==> config.mk <==
export PLATFORM = ihp-sg13g2
export DESIGN_NAME = bcd2bin_seq
export DESIGN_NICKNAME = d
export VERILOG_FILES = /design/src/rtl/bcd_pkg.sv /design/src/rtl/bcd_dabble_step.sv /design/src/rtl/bcd2bin_seq.sv
export SDC_FILE = /design/constraint.sdc
export NUM_CORES = 1
export LEC_CHECK = 0
export BUFFER_PORTS_ARGS = -buffer_cell sg13g2_buf_4
export CORE_AREA = 18 18 143 109
export DETAILED_ROUTE_END_ITERATION = 6
export DIE_AREA = 0 0 161 127
export GPL_TIMING_DRIVEN = 0
export RECOVER_POWER = 25
export SLEW_MARGIN = 5
export SYNTH_ARGS = -nofsm -noshare
export SYNTH_HDL_FRONTEND = slang
export SYNTH_SLANG_ARGS = --single-unit
==> constraint.sdc <==
create_clock -name clk -period 2.5 [get_ports clk]
set_clock_uncertainty 0.1 [all_clocks]
set_input_delay 0.375 -clock clk [delete_from_list [all_inputs] [get_ports clk]]
set_output_delay 0.375 -clock clk [all_outputs]
set_load 0.02 [all_outputs]
==> src/rtl/bcd_pkg.sv <==
`default_nettype none
// +----------------------------------------------------------------------+
// | Package : bcd_pkg                                                    |
// | Shared types and helpers for the BCD-to-binary converters.           |
// | Rev     : 1.0  initial release                                       |
// +----------------------------------------------------------------------+
package bcd_pkg;

  // Largest value a legal BCD nibble may hold.
  localparam int BCD_MAX_DIGIT = 9;

  // Converter control states.
  typedef enum logic [1:0] {
    IDLE = 2'd0,
    CONV = 2'd1,
    DONE = 2'd2
  } state_e;

  // Binary width needed to hold any DIGITS-digit decimal value:
  // ceil(log2(10**digits)), i.e. the number of k with 2**k < 10**digits.
  function automatic int bin_width(input int digits);
    longint unsigned p;
    int              w;
    p = 64'd1;
    w = 0;
    for (int i = 0; i < digits; i++) begin
      p = p * 64'd10;
    end
    for (int k = 0; k < 63; k++) begin
      if ((64'd1 << k) < p) begin
        w = k + 1;
      end
    end
    return w;
  endfunction

endpackage
`default_nettype wire

==> src/rtl/bcd_dabble_step.sv <==
`default_nettype none
// +----------------------------------------------------------------------+
// | Module  : bcd_dabble_step                                            |
// | One reverse double-dabble iteration: shift {bcd, acc} right by one,  |
// | then subtract 3 from every BCD nibble that ends up >= 8.             |
// | Rev     : 1.0  initial release                                       |
// +----------------------------------------------------------------------+
module bcd_dabble_step #(
  parameter int DIGITS = 3
) (
  input  logic [8*DIGITS-1:0] i_bcd_acc,
  output logic [8*DIGITS-1:0] o_bcd_acc
);

  localparam int BCD_W = 4 * DIGITS;

  logic [2*BCD_W-1:0] w_shifted;

  // The LSB of the BCD field falls into the MSB of the accumulator.
  assign w_shifted = i_bcd_acc >> 1;

  // Accumulator half passes through untouched.
  assign o_bcd_acc[BCD_W-1:0] = w_shifted[BCD_W-1:0];

  // Per-nibble correction; a shifted legal nibble is at most 12, so
  // subtracting 3 never borrows out of the nibble.
  generate
    for (genvar i = 0; i < DIGITS; i++) begin : g_nib
      logic [3:0] w_nib;
      assign w_nib = w_shifted[BCD_W+4*i +: 4];
      assign o_bcd_acc[BCD_W+4*i +: 4] = (w_nib >= 4'd8) ? (w_nib - 4'd3) : w_nib;
    end
  endgenerate

endmodule
`default_nettype wire

==> src/rtl/bcd2bin_seq.sv <==
`default_nettype none
// +----------------------------------------------------------------------+
// | Module  : bcd2bin_seq                                                |
// | Multi-cycle BCD-to-binary converter, one dabble step per clock,      |
// | valid/ready on both sides, malformed-digit flag.                     |
// | Rev     : 1.0  initial release                                       |
// +----------------------------------------------------------------------+
module bcd2bin_seq
  import bcd_pkg::*;
#(
  parameter int DIGITS = 3,
  parameter int BIN_W  = bin_width(DIGITS)
) (
  input  logic                clk,
  input  logic                rst_n,
  input  logic [4*DIGITS-1:0] in_bcd,
  input  logic                in_valid,
  output logic                in_ready,
  output logic [BIN_W-1:0]    out_bin,
  output logic                out_err,
  output logic                out_valid,
  input  logic                out_ready,
  output logic                busy
);

  localparam int BCD_W = 4 * DIGITS;
  localparam int CNT_W = (BCD_W > 1) ? $clog2(BCD_W) : 1;

  localparam logic [CNT_W-1:0] c_last = CNT_W'(BCD_W - 1);

  state_e               state_q, state_d;
  logic [BCD_W-1:0]     bcd_q, bcd_d;
  logic [BCD_W-1:0]     acc_q, acc_d;
  logic [CNT_W-1:0]     cnt_q, cnt_d;
  logic                 err_q, err_d;
  logic [BIN_W-1:0]     out_bin_q, out_bin_d;
  logic                 out_valid_q, out_valid_d;
  logic                 in_ready_q, in_ready_d;
  logic                 busy_q, busy_d;

  logic                 w_bad_digit;
  logic [2*BCD_W-1:0]   w_step;

  // Flag any incoming nibble above the largest decimal digit.
  always_comb begin
    w_bad_digit = 1'b0;
    for (int i = 0; i < DIGITS; i++) begin
      if (in_bcd[4*i +: 4] > 4'(BCD_MAX_DIGIT)) begin
        w_bad_digit = 1'b1;
      end
    end
  end

  // Single shared correction stage, fed from the working registers.
  bcd_dabble_step #(
    .DIGITS (DIGITS)
  ) u_step (
    .i_bcd_acc ({bcd_q, acc_q}),
    .o_bcd_acc (w_step)
  );

  // Next-state and next-output logic for the control FSM.
  // A malformed input still spends one cycle in CONV (which performs no
  // iteration) so that the error result appears one edge after acceptance.
  always_comb begin
    state_d     = state_q;
    bcd_d       = bcd_q;
    acc_d       = acc_q;
    cnt_d       = cnt_q;
    err_d       = err_q;
    out_bin_d   = out_bin_q;
    out_valid_d = out_valid_q;
    in_ready_d  = in_ready_q;
    busy_d      = busy_q;

    case (state_q)
      IDLE: begin
        if (in_valid && in_ready_q) begin
          bcd_d      = in_bcd;
          acc_d      = '0;
          cnt_d      = '0;
          err_d      = w_bad_digit;
          state_d    = CONV;
          in_ready_d = 1'b0;
          busy_d     = 1'b1;
        end
      end

      CONV: begin
        if (err_q) begin
          acc_d       = '0;
          out_bin_d   = '0;
          out_valid_d = 1'b1;
          state_d     = DONE;
        end else begin
          bcd_d = w_step[2*BCD_W-1:BCD_W];
          acc_d = w_step[BCD_W-1:0];
          if (cnt_q == c_last) begin
            // Last iteration: publish the result straight from the step.
            out_bin_d   = w_step[BIN_W-1:0];
            out_valid_d = 1'b1;
            state_d     = DONE;
          end else begin
            cnt_d = cnt_q + CNT_W'(1);
          end
        end
      end

      DONE: begin
        // Outputs hold while downstream stalls; handoff returns to IDLE.
        if (out_ready) begin
          out_valid_d = 1'b0;
          in_ready_d  = 1'b1;
          busy_d      = 1'b0;
          state_d     = IDLE;
        end
      end

      default: begin
        state_d     = IDLE;
        out_valid_d = 1'b0;
        in_ready_d  = 1'b1;
        busy_d      = 1'b0;
      end
    endcase
  end

  // State and registered outputs; reset discards any conversion in flight.
  always_ff @(posedge clk or negedge rst_n) begin
    if (!rst_n) begin
      state_q     <= IDLE;
      bcd_q       <= '0;
      acc_q       <= '0;
      cnt_q       <= '0;
      err_q       <= 1'b0;
      out_bin_q   <= '0;
      out_valid_q <= 1'b0;
      in_ready_q  <= 1'b1;
      busy_q      <= 1'b0;
    end else begin
      state_q     <= state_d;
      bcd_q       <= bcd_d;
      acc_q       <= acc_d;
      cnt_q       <= cnt_d;
      err_q       <= err_d;
      out_bin_q   <= out_bin_d;
      out_valid_q <= out_valid_d;
      in_ready_q  <= in_ready_d;
      busy_q      <= busy_d;
    end
  end

  assign in_ready  = in_ready_q;
  assign out_bin   = out_bin_q;
  assign out_err   = err_q;
  assign out_valid = out_valid_q;
  assign busy      = busy_q;

endmodule
`default_nettype wire

==> results.md, run 1 <==
* Number of max-fanout violations in the final report at 0
* CP Buf/Inv Count at 6
* Setup violation total in the final timing report at 0
* Die Height at 127 um
* Port-buffer cells at 29
* Worst-Skew Late Latency at 230 ps
* Via count of the first global-routing pass at 1851
* Slew Limit Fails at 0
* Wire length of the first global-routing pass at 11.5 mm
* Final Total Pwr at 1.71 mW
* Required time of the critical path at 2500 ps
* Number of library cell types mapped by synthesis at 26
* Post-Syn Area per Cell at 17.3 sq um
* Nets in the synthesized netlist at 233
* Initial antenna violation count at 0
* Clock-pin slew on the worst setup and hold paths at 40 ps
* FF-to-FF Start: state_q[0]
* Largest driver fanout on the critical path at 8
* Status: finished, final reports clean
* Fraction of final layout cells sized beyond drive strength 1 at 0.173
* Antenna diode count at 0
* Setup tns final at 0 ps
* Period utilisation layout at 0.646
* Total DRC errors in the routed layout at 0
* Total number of placement rows at 23
* Most common cell in the netlist: dfrbpq_1
* Worst IR drop on VDD at 0.00437 V
* CP cell instances: buf_1, buf_1, nand2b_2, buf_2, buf_1, buf_1, buf_1, nand2_1, o21ai_1
* Total GRT Usage at 0.0496
* Type of the worst setup path: reg -> reg
* Multi-input logic area at 1370 sq um
* Achievable clock frequency at 619 MHz
* Number of buffers created by CTS at 9
* Data arrival time at the worst-slack endpoint at 1610 ps
* Largest cells by area after synthesis: dfrbpq_1 56%, a22oi_1 8.4%, o21ai_1 7.3%, nand2_1 5.2%, inv_1 3.8%
* Mapped Cells at 217
* Number of buffers added for setup after CTS at 0
* Layout area overhead at 18.1%
* Crit. End Element: flip-flop
* Number of filler cells placed in the layout at 684
* Sequential Area at 2110 sq um
* Top cell by count, worst path: buf_1
* Maximum cell stage delay along the critical path at 200 ps
* Number of buffers between clock root and the deepest sink at 2
* Initial standard-cell utilization of the core at 0.347
* Cell chosen for the clock root: buf_4
* Post-synthesis instance area at 3750 sq um
* Post-DP HPWL at 5.57 mm
* Detailed Route WL at 7.05 mm
* Worst-margin pin slew at 231 ps
* Final core area utilization at 0.410
* Min-Delay Startpoint: bcd_q[11]
* Cell with the largest stage delay on the worst path: buf_1
* Final min period at 1610 ps
* CP delay by family, top: buffers and inverters
* Register bit total from synthesis at 43
* Pin count of the biggest net entering global routing at 9
* H-tree depth at 3
* Number of hold buffers added after CTS at 0
* Total congestion overflow at 0
* TritonCTS sink count at 43
* Count of nets after finishing at 290
* Clock tree from TritonCTS: built
* Sequential element share of the synthesized area at 0.561
* Final estimated routing congestion in global placement at 0.477
* Cell type with the highest aggregate area in the netlist: dfrbpq_1
* Tap cell count at 0
* Area fraction of the dominant cell type after synthesis at 0.561
* Static leakage at 418 nW
* Cell types with the highest counts after synthesis: 43 x dfrbpq_1, 30 x o21ai_1, 29 x a22oi_1, 27 x nand2_1, 26 x inv_1
* First DRT Iteration DRCs at 84
* Critical path launch point type: flip-flop
* Class of the tightest hold or removal check: reg -> reg
* RSZ-0062 raised after global routing: no
* Post-cts sizing count at 0
* Ys flop type: dfrbpq_1
* Antenna violation net count after detailed routing at 0
* Routed len/inst at 25.4 um
* Full die area at 20400 sq um
* Worst slew margin relative to its limit at 0.908
* Max Cap Violations at 0
* Total power density per cell area at 386 nW/um^2
* Number of failing hold endpoints at the final stage at 0
* Number of ports placed on the die boundary at 30
* Synth warn at 1
* Die boundary width at 161 um
* Average via count per standard cell at 6.13
* Routed vias at 1699
* 1st-pass router iterations at 4
* Critical path startpoint: state_q[0]
* Placeable Area at 10800 sq um
[cell usage in the layout, fill, tap and decap left out, drive strengths merged, types with 2 or more instances in the layout]
master	count
dfrbpq	43
o21ai	30
nor2	9
a22oi	29
inv	31
a21oi	8
and2	4
nand2b	4
nand2	28
nor2b	2
a21o	3
a221oi	2
nand3	5
mux2	6
buf	65
xnor2	4
[worst paths after layout]
check,end,slack (ps),depth (start not counted)
hold / removal,bcd_q[11],200,2
setup reg to reg,out_bin[9],890,9
max in group asynchronous,acc_q[11],1530,3
setup / recovery,out_bin[9],890,9
hold reg to reg,bcd_q[11],200,2
min in group asynchronous,out_bin[2],400,2
[sequential cells by signal, indices dropped and copies added, names as in the netlist]
| name | count |
|---|---|
| state_q | 2 |
| cnt_q | 4 |
| acc_q | 11 |
| busy | 1 |
| bcd_q | 12 |
| out_err | 1 |
| out_valid | 1 |
| in_ready | 1 |
| out_bin | 10 |
[logic make-up after synthesis]
logic type | count (synthesis) | synth area share
AND/OR/NAND/NOR | 56 | 0.128
XOR/XNOR | 4 | 0.0155
buffers and inverters | 36 | 0.0730
flip-flops | 43 | 0.561
AO/OA/AOI/OAI | 72 | 0.194
multiplexers | 6 | 0.0290
[layer usage]
metal   global-route usage  routed length [um]  vias to the layer above
Metal1                   -                   -                      908
Metal4            0.000229                  98                        0
Metal2               0.115                3510                      766
Metal5                   0                   0                        -
Metal3              0.0864                3440                       25
[worst register-to-register path, delay by kind of cell (launching register included)]
family                 cells  stage delay [ps]
DFF                        1              190
buffers and inverters      6              860
AOI/OAI and AO/OA          1               70
and+or+nand+nor            2              270
[area by class of cell]
cell class,count,share of cell area
Buffer,10,0.0262
Timing Repair Buffer,46,0.121
Clock buffer,9,0.0295
Multi-Input combinational cell,138,0.310
Sequential cell,43,0.475
Inverter,26,0.0319
Clock inverter,5,0.00614
[metrics by stage]
stage	hold slack [ps]	worst slack, ps	cells	area (sq um)
2_1_floorplan	163	1380	217	3750
3_3_place_gp	183	1200	246	4170
3_5_place_dp	187	936	263	4300
4_1_cts	200	916	277	4460
5_1_grt	216	746	277	4430
6_report	199	886	277	4430
[where the power goes]
group / switching [mW] / internal (mW) / total [mW]
Sequential: 0.0738 / 1.11 / 1.18
Clock: 0.156 / 0.138 / 0.295
Combinational: 0.125 / 0.112 / 0.237
(Power assumes the default switching activity.)
==> run 2: changes to the inputs <==
ABC_AREA = 1   (was not set)
CORE_AREA = 18 18 144 110   (was 18 18 143 109)
DIE_AREA = 0 0 162 128   (was 0 0 161 127)
clock period = 1.6 ns   (was 2.5 ns; I/O delays follow)
==> run 2 against run 1 <==
Against the previous run: die area increased by 1.4%; design area increased by 0.74%; cell count increased by 14%; critical endpoint is now busy; highest routed layer unchanged.
==> results.md, run 2 <==
* Nets in the synthesized netlist at 274 (+18%)
* Number of failing hold endpoints at the final stage at 0 (unchanged)
* TritonCTS sink count at 43 (unchanged)
* Antenna diode count at 0 (unchanged)
* Final core area utilization at 0.391 (-0.0187)
* Ys flop type: dfrbpq_1
* Antenna violation net count after detailed routing at 0 (unchanged)
* Crit. End Element: flip-flop
* Metal3 Routed Length at 2.95 mm (-14%)
* Initial antenna violation count at 0 (unchanged)
* Period utilisation layout at 0.882 (+0.236)
* Setup violation total in the final timing report at 0 (unchanged)
* Data arrival time at the worst-slack endpoint at 1420 ps (-190 ps)
* Final min period at 1410 ps (-203 ps)
* Via count of the first global-routing pass at 1825 (-1.4%)
* Die Height at 128 um (+0.79%)
* Worst slew margin relative to its limit at 0.903 (-0.00474)
* Initial standard-cell utilization of the core at 0.332 (-0.0156)
* Wire length of the first global-routing pass at 10.9 mm (-4.5%)
* Setup tns final at 0 ps (unchanged)
* Number of buffers between clock root and the deepest sink at 2 (unchanged)
* Status: finished, final reports clean
* Pin count of the biggest net entering global routing at 9 (unchanged)
* Cell chosen for the clock root: buf_4
* Type of the worst setup path: reg -> reg
* Total number of placement rows at 24 (+4.3%)
* Worst-margin pin slew at 243 ps (+11.9 ps)
* Area fraction of the dominant cell type after synthesis at 0.557 (-0.00474)
* Cell Count, Final, Fillers Out at 315 (+14%)
* Total DRC errors in the routed layout at 0 (unchanged)
* Layout area overhead at 18.0% (about the same)
* Total power density per cell area at 740 nW/um^2 (+92%)
* Number of buffers created by CTS at 9 (unchanged)
* Cell types with the highest counts after synthesis: 61 x nand2_1, 43 x dfrbpq_1, 43 x inv_1, 40 x o21ai_1, 21 x nor2_1
* Port-buffer cells at 29 (unchanged)
* Post-Syn Area per Cell at 14.7 sq um (-15%)
* Multi-input logic area at 1340 sq um (-2.2%)
* Register with the most flip-flops: bcd_q
* Number of buffers added for setup after CTS at 0 (unchanged)
* Clock-pin slew on the worst setup and hold paths at 40 ps (about the same)
* Total congestion overflow at 0 (unchanged)
* Most frequent standard cell in the layout excluding fill and tap cells: nand2_1
* Number of flip-flops in the largest register at 12 (unchanged)
* Post-Place Cells at 301 (+14%)
* Metal2 WL at 3.59 mm (+2.4%)
* Register bit total from synthesis at 43 (unchanged)
* Most common cell in the netlist: nand2_1
* 1st-pass router iterations at 4 (unchanged)
* Placeable Area at 11400 sq um (+5.6%)
* First DRT Iteration DRCs at 62 (-26%)
* Tap cell count at 0 (unchanged)
* RSZ-0062 raised after global routing: no
* Worst IR drop on VDD at 0.00791 V (+81%)
* Average via count per standard cell at 5.51 (-10%)
* Slew Limit Fails at 0 (unchanged)
* Full die area at 20700 sq um (+1.4%)
* Number of ports placed on the die boundary at 30 (unchanged)
* Fraction of final layout cells sized beyond drive strength 1 at 0.152 (-0.0209)
* Number of library cell types mapped by synthesis at 20 (-23%)
* Sequential element share of the synthesized area at 0.557 (-0.00474)
* Total Metal4 wirelength after detailed routing at 65 um (-34%)
* Mapped Cells at 258 (+19%)
* Post-synthesis instance area at 3780 sq um (+0.82%)
* Largest cells by area after synthesis: dfrbpq_1 56%, nand2_1 12%, o21ai_1 9.6%, inv_1 6.2%, nand3_1 4.3%
* Pre-CTS worst setup slack at 191 ps (-745 ps)
* Cell type with the highest aggregate area in the netlist: dfrbpq_1
* Max Cap Violations at 0 (unchanged)
* Number of hold buffers added after CTS at 0 (unchanged)
* Post-cts sizing count at 0 (unchanged)
* Final estimated routing congestion in global placement at 0.474 (-0.57%)
* Routed vias at 1736 (+2.2%)
* Worst setup slack after layout at 189 ps (-697 ps)
* Count of nets after finishing at 328 (+13%)
* Required time of the critical path at 1610 ps (-890 ps)
* Synth warn at 1 (unchanged)
* Detailed Route WL at 6.61 mm (-6.1%)
* Routed len/inst at 21.0 um (-17%)
* Largest driver fanout on the critical path at 8 (unchanged)
* Highest-count cells in the layout ignoring fill and taps: 61 x nand2_1, 48 x inv_1, 43 x dfrbpq_1
* Critical path launch point type: flip-flop
* Number of filler cells placed in the layout at 753 (+10%)
* Worst-Skew Late Latency at 220 ps (about the same)
* Achievable clock frequency at 708 MHz (+14%)
* Clock tree from TritonCTS: built
* Sequential Area at 2110 sq um (unchanged)
* Number of max-fanout violations in the final report at 0 (unchanged)
* H-tree depth at 3 (unchanged)
* Post-DP HPWL at 5.15 mm (-7.5%)
* Die boundary width at 162 um (+0.62%)
* Final Total Pwr at 3.30 mW (+93%)
* Class of the tightest hold or removal check: in -> reg
* Static leakage at 448 nW (+7.2%)
* Total GRT Usage at 0.0469 (-0.00269)
## run 2: cell count changes after synthesis, sizes merged, moves of 3 or more
cell	change
nand3	+13
nand2	+36
a22oi	-29
mux2	-6
a21o	-3
nor2	+13
inv	+19
xnor2	-3
o21ai	+10
and2	-4
## run 2: cells by family after synthesis
logic type / count (synthesis) / synth area share
AND/OR/NAND/NOR: 111 / 0.231
buffers and inverters: 53 / 0.0887
AO/OA/AOI/OAI: 50 / 0.120
flip-flops: 43 / 0.557
XOR/XNOR: 1 / 0.00384
## run 2: per-stage QoR
step / cell area, sq um / hold slack [ps]
2_1_floorplan: 3780 / 168
3_3_place_gp: 4210 / 179
3_5_place_dp: 4310 / 186
4_1_cts: 4470 / 78.9
5_1_grt: 4470 / 77.8
6_report: 4470 / 86.7
## run 2: path summary, 6_finish.rpt
kind	endpoint	slack, ps	start	depth (start not counted)
hold / removal	bcd_q[11]	90	in_bcd[11]	3
setup / recovery	busy	190	state_q[1]	9
min in group asynchronous	out_valid	430	rst_n	2
max in group asynchronous	in_ready	400	rst_n	4
hold reg to reg	acc_q[11]	190	acc_q[11]	2
setup reg to reg	busy	190	state_q[1]	9
## run 2: cell type report
type	count	share of cell area
multi-input cells	162	0.301
flip-flops and latches	43	0.472
clock buffers	9	0.0293
inverters	45	0.0557
repair buffers	43	0.117
clock inverters	5	0.00610
plain buffers	8	0.0195
## run 2: critical path: stages (launching register included)
cell      delay, ps
dfrbpq_1        210
inv_2            50
nand2_2          40
buf_2           100
buf_1           180
buf_4           150
buf_1           180
nand3_1         170
nand2_1          60
nand2_1          50
## run 2: power breakdown
| part | switching [mW] | internal [mW] | total (mW) |
|---|---|---|---|
| clock | 0.237 | 0.216 | 0.453 |
| sequential | 0.124 | 1.81 | 1.94 |
| combinational | 0.560 | 0.354 | 0.914 |
## run 2: layer usage
layer | vias to the layer above | GRT usage | part of all wire
Metal1 | 957 | - | -
Metal2 | 764 | 0.115 | 0.54
Metal3 | 15 | 0.0772 | 0.45
Metal4 | 0 | 0 | 0.0098
Metal5 | - | 0 | 0
==> run 3: changes to the inputs <==
clock period = 1.3 ns   (was 1.6 ns; I/O delays follow)
==> run 3 against run 2 <==
Against the previous run: combinational power grew 28%; sequential power up 23%; non-clock buffer count grew 3; highest routed layer unchanged.
==> results.md, run 3 (synthesis results as in run 2) <==
* Status: finished, final reports clean
* Die boundary width at 162 um (unchanged)
* Period utilisation layout at 0.914 (+0.0318)
* Initial standard-cell utilization of the core at 0.332 (unchanged)
* Die Height at 128 um (unchanged)
* Critical path launch point type: flip-flop
* Total power density per cell area at 913 nW/um^2 (+23%)
* Sequential Area at 2110 sq um (unchanged)
* Total congestion overflow at 0 (unchanged)
* Full die area at 20700 sq um (unchanged)
* 1st-pass router iterations at 4 (unchanged)
* Maximum cell stage delay along the critical path at 210 ps (about the same)
* Wire length of the first global-routing pass at 10.9 mm (unchanged)
* Cell Count, Final, Fillers Out at 318 (+0.95%)
* Total DRC errors in the routed layout at 0 (unchanged)
* Final min period at 1190 ps (-223 ps)
* Fraction of final layout cells sized beyond drive strength 1 at 0.164 (+0.0111)
* Port-buffer cells at 29 (unchanged)
* Class of the tightest hold or removal check: in -> reg
* Static leakage at 447 nW (-0.33%)
* Tap cell count at 0 (unchanged)
* TritonCTS sink count at 43 (unchanged)
* Routed len/inst at 20.9 um (-0.31%)
* Layout area overhead at 19.0%
* Cell with the largest stage delay on the worst path: dfrbpq_1
* Pin count of the biggest net entering global routing at 9 (unchanged)
* Crit. End Element: flip-flop
* Worst-Skew Late Latency at 220 ps (about the same)
* Required time of the critical path at 1310 ps (-300 ps)
* Type of the worst setup path: reg -> reg
* Number of flip-flops in the largest register at 12 (unchanged)
* CP cell instances: inv_2, nand2_2, buf_2, buf_4, buf_4, buf_4, nand3_1, nand2_1, nand2_1
* First DRT Iteration DRCs at 62 (unchanged)
* Post-DP HPWL at 5.15 mm (unchanged)
* Number of failing hold endpoints at the final stage at 0 (unchanged)
* Final estimated routing congestion in global placement at 0.474 (unchanged)
* Antenna violation net count after detailed routing at 0 (unchanged)
* Worst IR drop on VDD at 0.00973 V (+23%)
* Clock tree from TritonCTS: built
* Slew Limit Fails at 0 (unchanged)
* Average via count per standard cell at 5.50 (-0.26%)
* Max Cap Violations at 0 (unchanged)
* CP Buf/Inv Count at 5 (unchanged)
* Antenna diode count at 0 (unchanged)
* Number of buffers between clock root and the deepest sink at 2 (unchanged)
* Routed vias at 1748 (+0.69%)
* Via count of the first global-routing pass at 1824 (-0.055%)
* RSZ-0062 raised after global routing: no
* Largest driver fanout on the critical path at 8 (unchanged)
* Placeable Area at 11400 sq um (unchanged)
* Final core area utilization at 0.395 (+0.00350)
* Multi-input logic area at 1340 sq um (unchanged)
* Worst-margin pin slew at 248 ps (+5.01 ps)
* Register with the most flip-flops: bcd_q
* Worst hold slack at 40.9 ps (-45.8 ps)
* Setup violation total in the final timing report at 0 (unchanged)
* Clock-pin slew on the worst setup and hold paths at 50 ps (about the same)
* Worst slew margin relative to its limit at 0.901 (-0.00200)
* Top cell by count, worst path: buf_4
* CP delay by family, top: buffers and inverters
* H-tree depth at 3 (unchanged)
* Most frequent standard cell in the layout excluding fill and tap cells: nand2_1
* Number of filler cells placed in the layout at 749 (-0.53%)
* Number of max-fanout violations in the final report at 0 (unchanged)
* Total number of placement rows at 24 (unchanged)
* Data arrival time at the worst-slack endpoint at 1200 ps (-220 ps)
* Count of nets after finishing at 331 (+0.91%)
* Achievable clock frequency at 842 MHz (+19%)
* Detailed Route WL at 6.66 mm (+0.64%)
* Total GRT Usage at 0.0470 (+0.0000486)
* Number of buffers created by CTS at 9 (unchanged)
* Cell chosen for the clock root: buf_4
* Highest-count cells in the layout ignoring fill and taps: 61 x nand2_1, 48 x inv_1, 43 x dfrbpq_1
* Number of ports placed on the die boundary at 30 (unchanged)
* Initial antenna violation count at 0 (unchanged)
* Post-Place Cells at 301 (unchanged)
-- run 3: cell types whose count changed in the layout (fill, tap and decap cells not counted), sizes merged --
cell / before / now
buf: 59 / 62
-- run 3: final cells by class --
type,count,share of cell area
Clock inverter,5,0.00604
Sequential cell,43,0.468
Timing Repair Buffer,46,0.125
Buffer,8,0.0193
Inverter,45,0.0552
Multi-Input combinational cell,162,0.298
Clock buffer,9,0.0290
-- run 3: path summary, 6_finish.rpt --
path                                  end  slack [ps]  depth (start not counted)  startpoint
worst max-delay path                 busy         110                          9  state_q[1]
worst min-delay path            bcd_q[11]          40                          3  in_bcd[11]
worst max register to register       busy         110                          9  state_q[1]
worst min register to register  acc_q[11]         190                          2   acc_q[11]
max in group asynchronous        bcd_q[3]         140                          4       rst_n
min in group asynchronous       out_valid         380                          2       rst_n
-- run 3: what timing repair did --
item                                    4_1_cts  5_1_grt
setup buffers                                 0        3
pin swaps                                     0        2
hold buffers                                  0        0
endpoints found under the setup margin       17       17
resized for setup                             2        4
-- run 3: routing by layer --
layer | wire, um | up-vias | track usage
Metal1 | - | 963 | -
Metal2 | 3670 | 774 | 0.116
Metal3 | 2930 | 11 | 0.0769
Metal4 | 49 | 0 | 0
Metal5 | 0 | - | 0
-- run 3: worst reg2reg max path, delay by kind of cell (launching register included) --
family / cells / stage delay [ps]
buf+inv: 5 / 490
flops: 1 / 210
simple gates: 4 / 270
-- run 3: through the flow --
| step | TNS (ps) | worst slack (ps) | total power, mW | area [sq um] |
|---|---|---|---|---|
| final | 0 | 112 | 4.12 | 4510 |
| after detailed placement | -560 | -109 | 3.53 | 4310 |
| after global placement | 0 | 215 | 3.46 | 4210 |
| after global routing | 0 | 1.90 | 4.37 | 4510 |
| after floorplan | 0 | 351 | 3.14 | 3780 |
| after CTS | 0 | 14.8 | 4.10 | 4470 |
-- run 3: report_power, final --
part           switching (mW)  internal [mW]  total [mW]
logic                   0.698          0.474        1.17
registers               0.152           2.23        2.38
clock network           0.295          0.266       0.561
total                    1.14           2.97        4.12
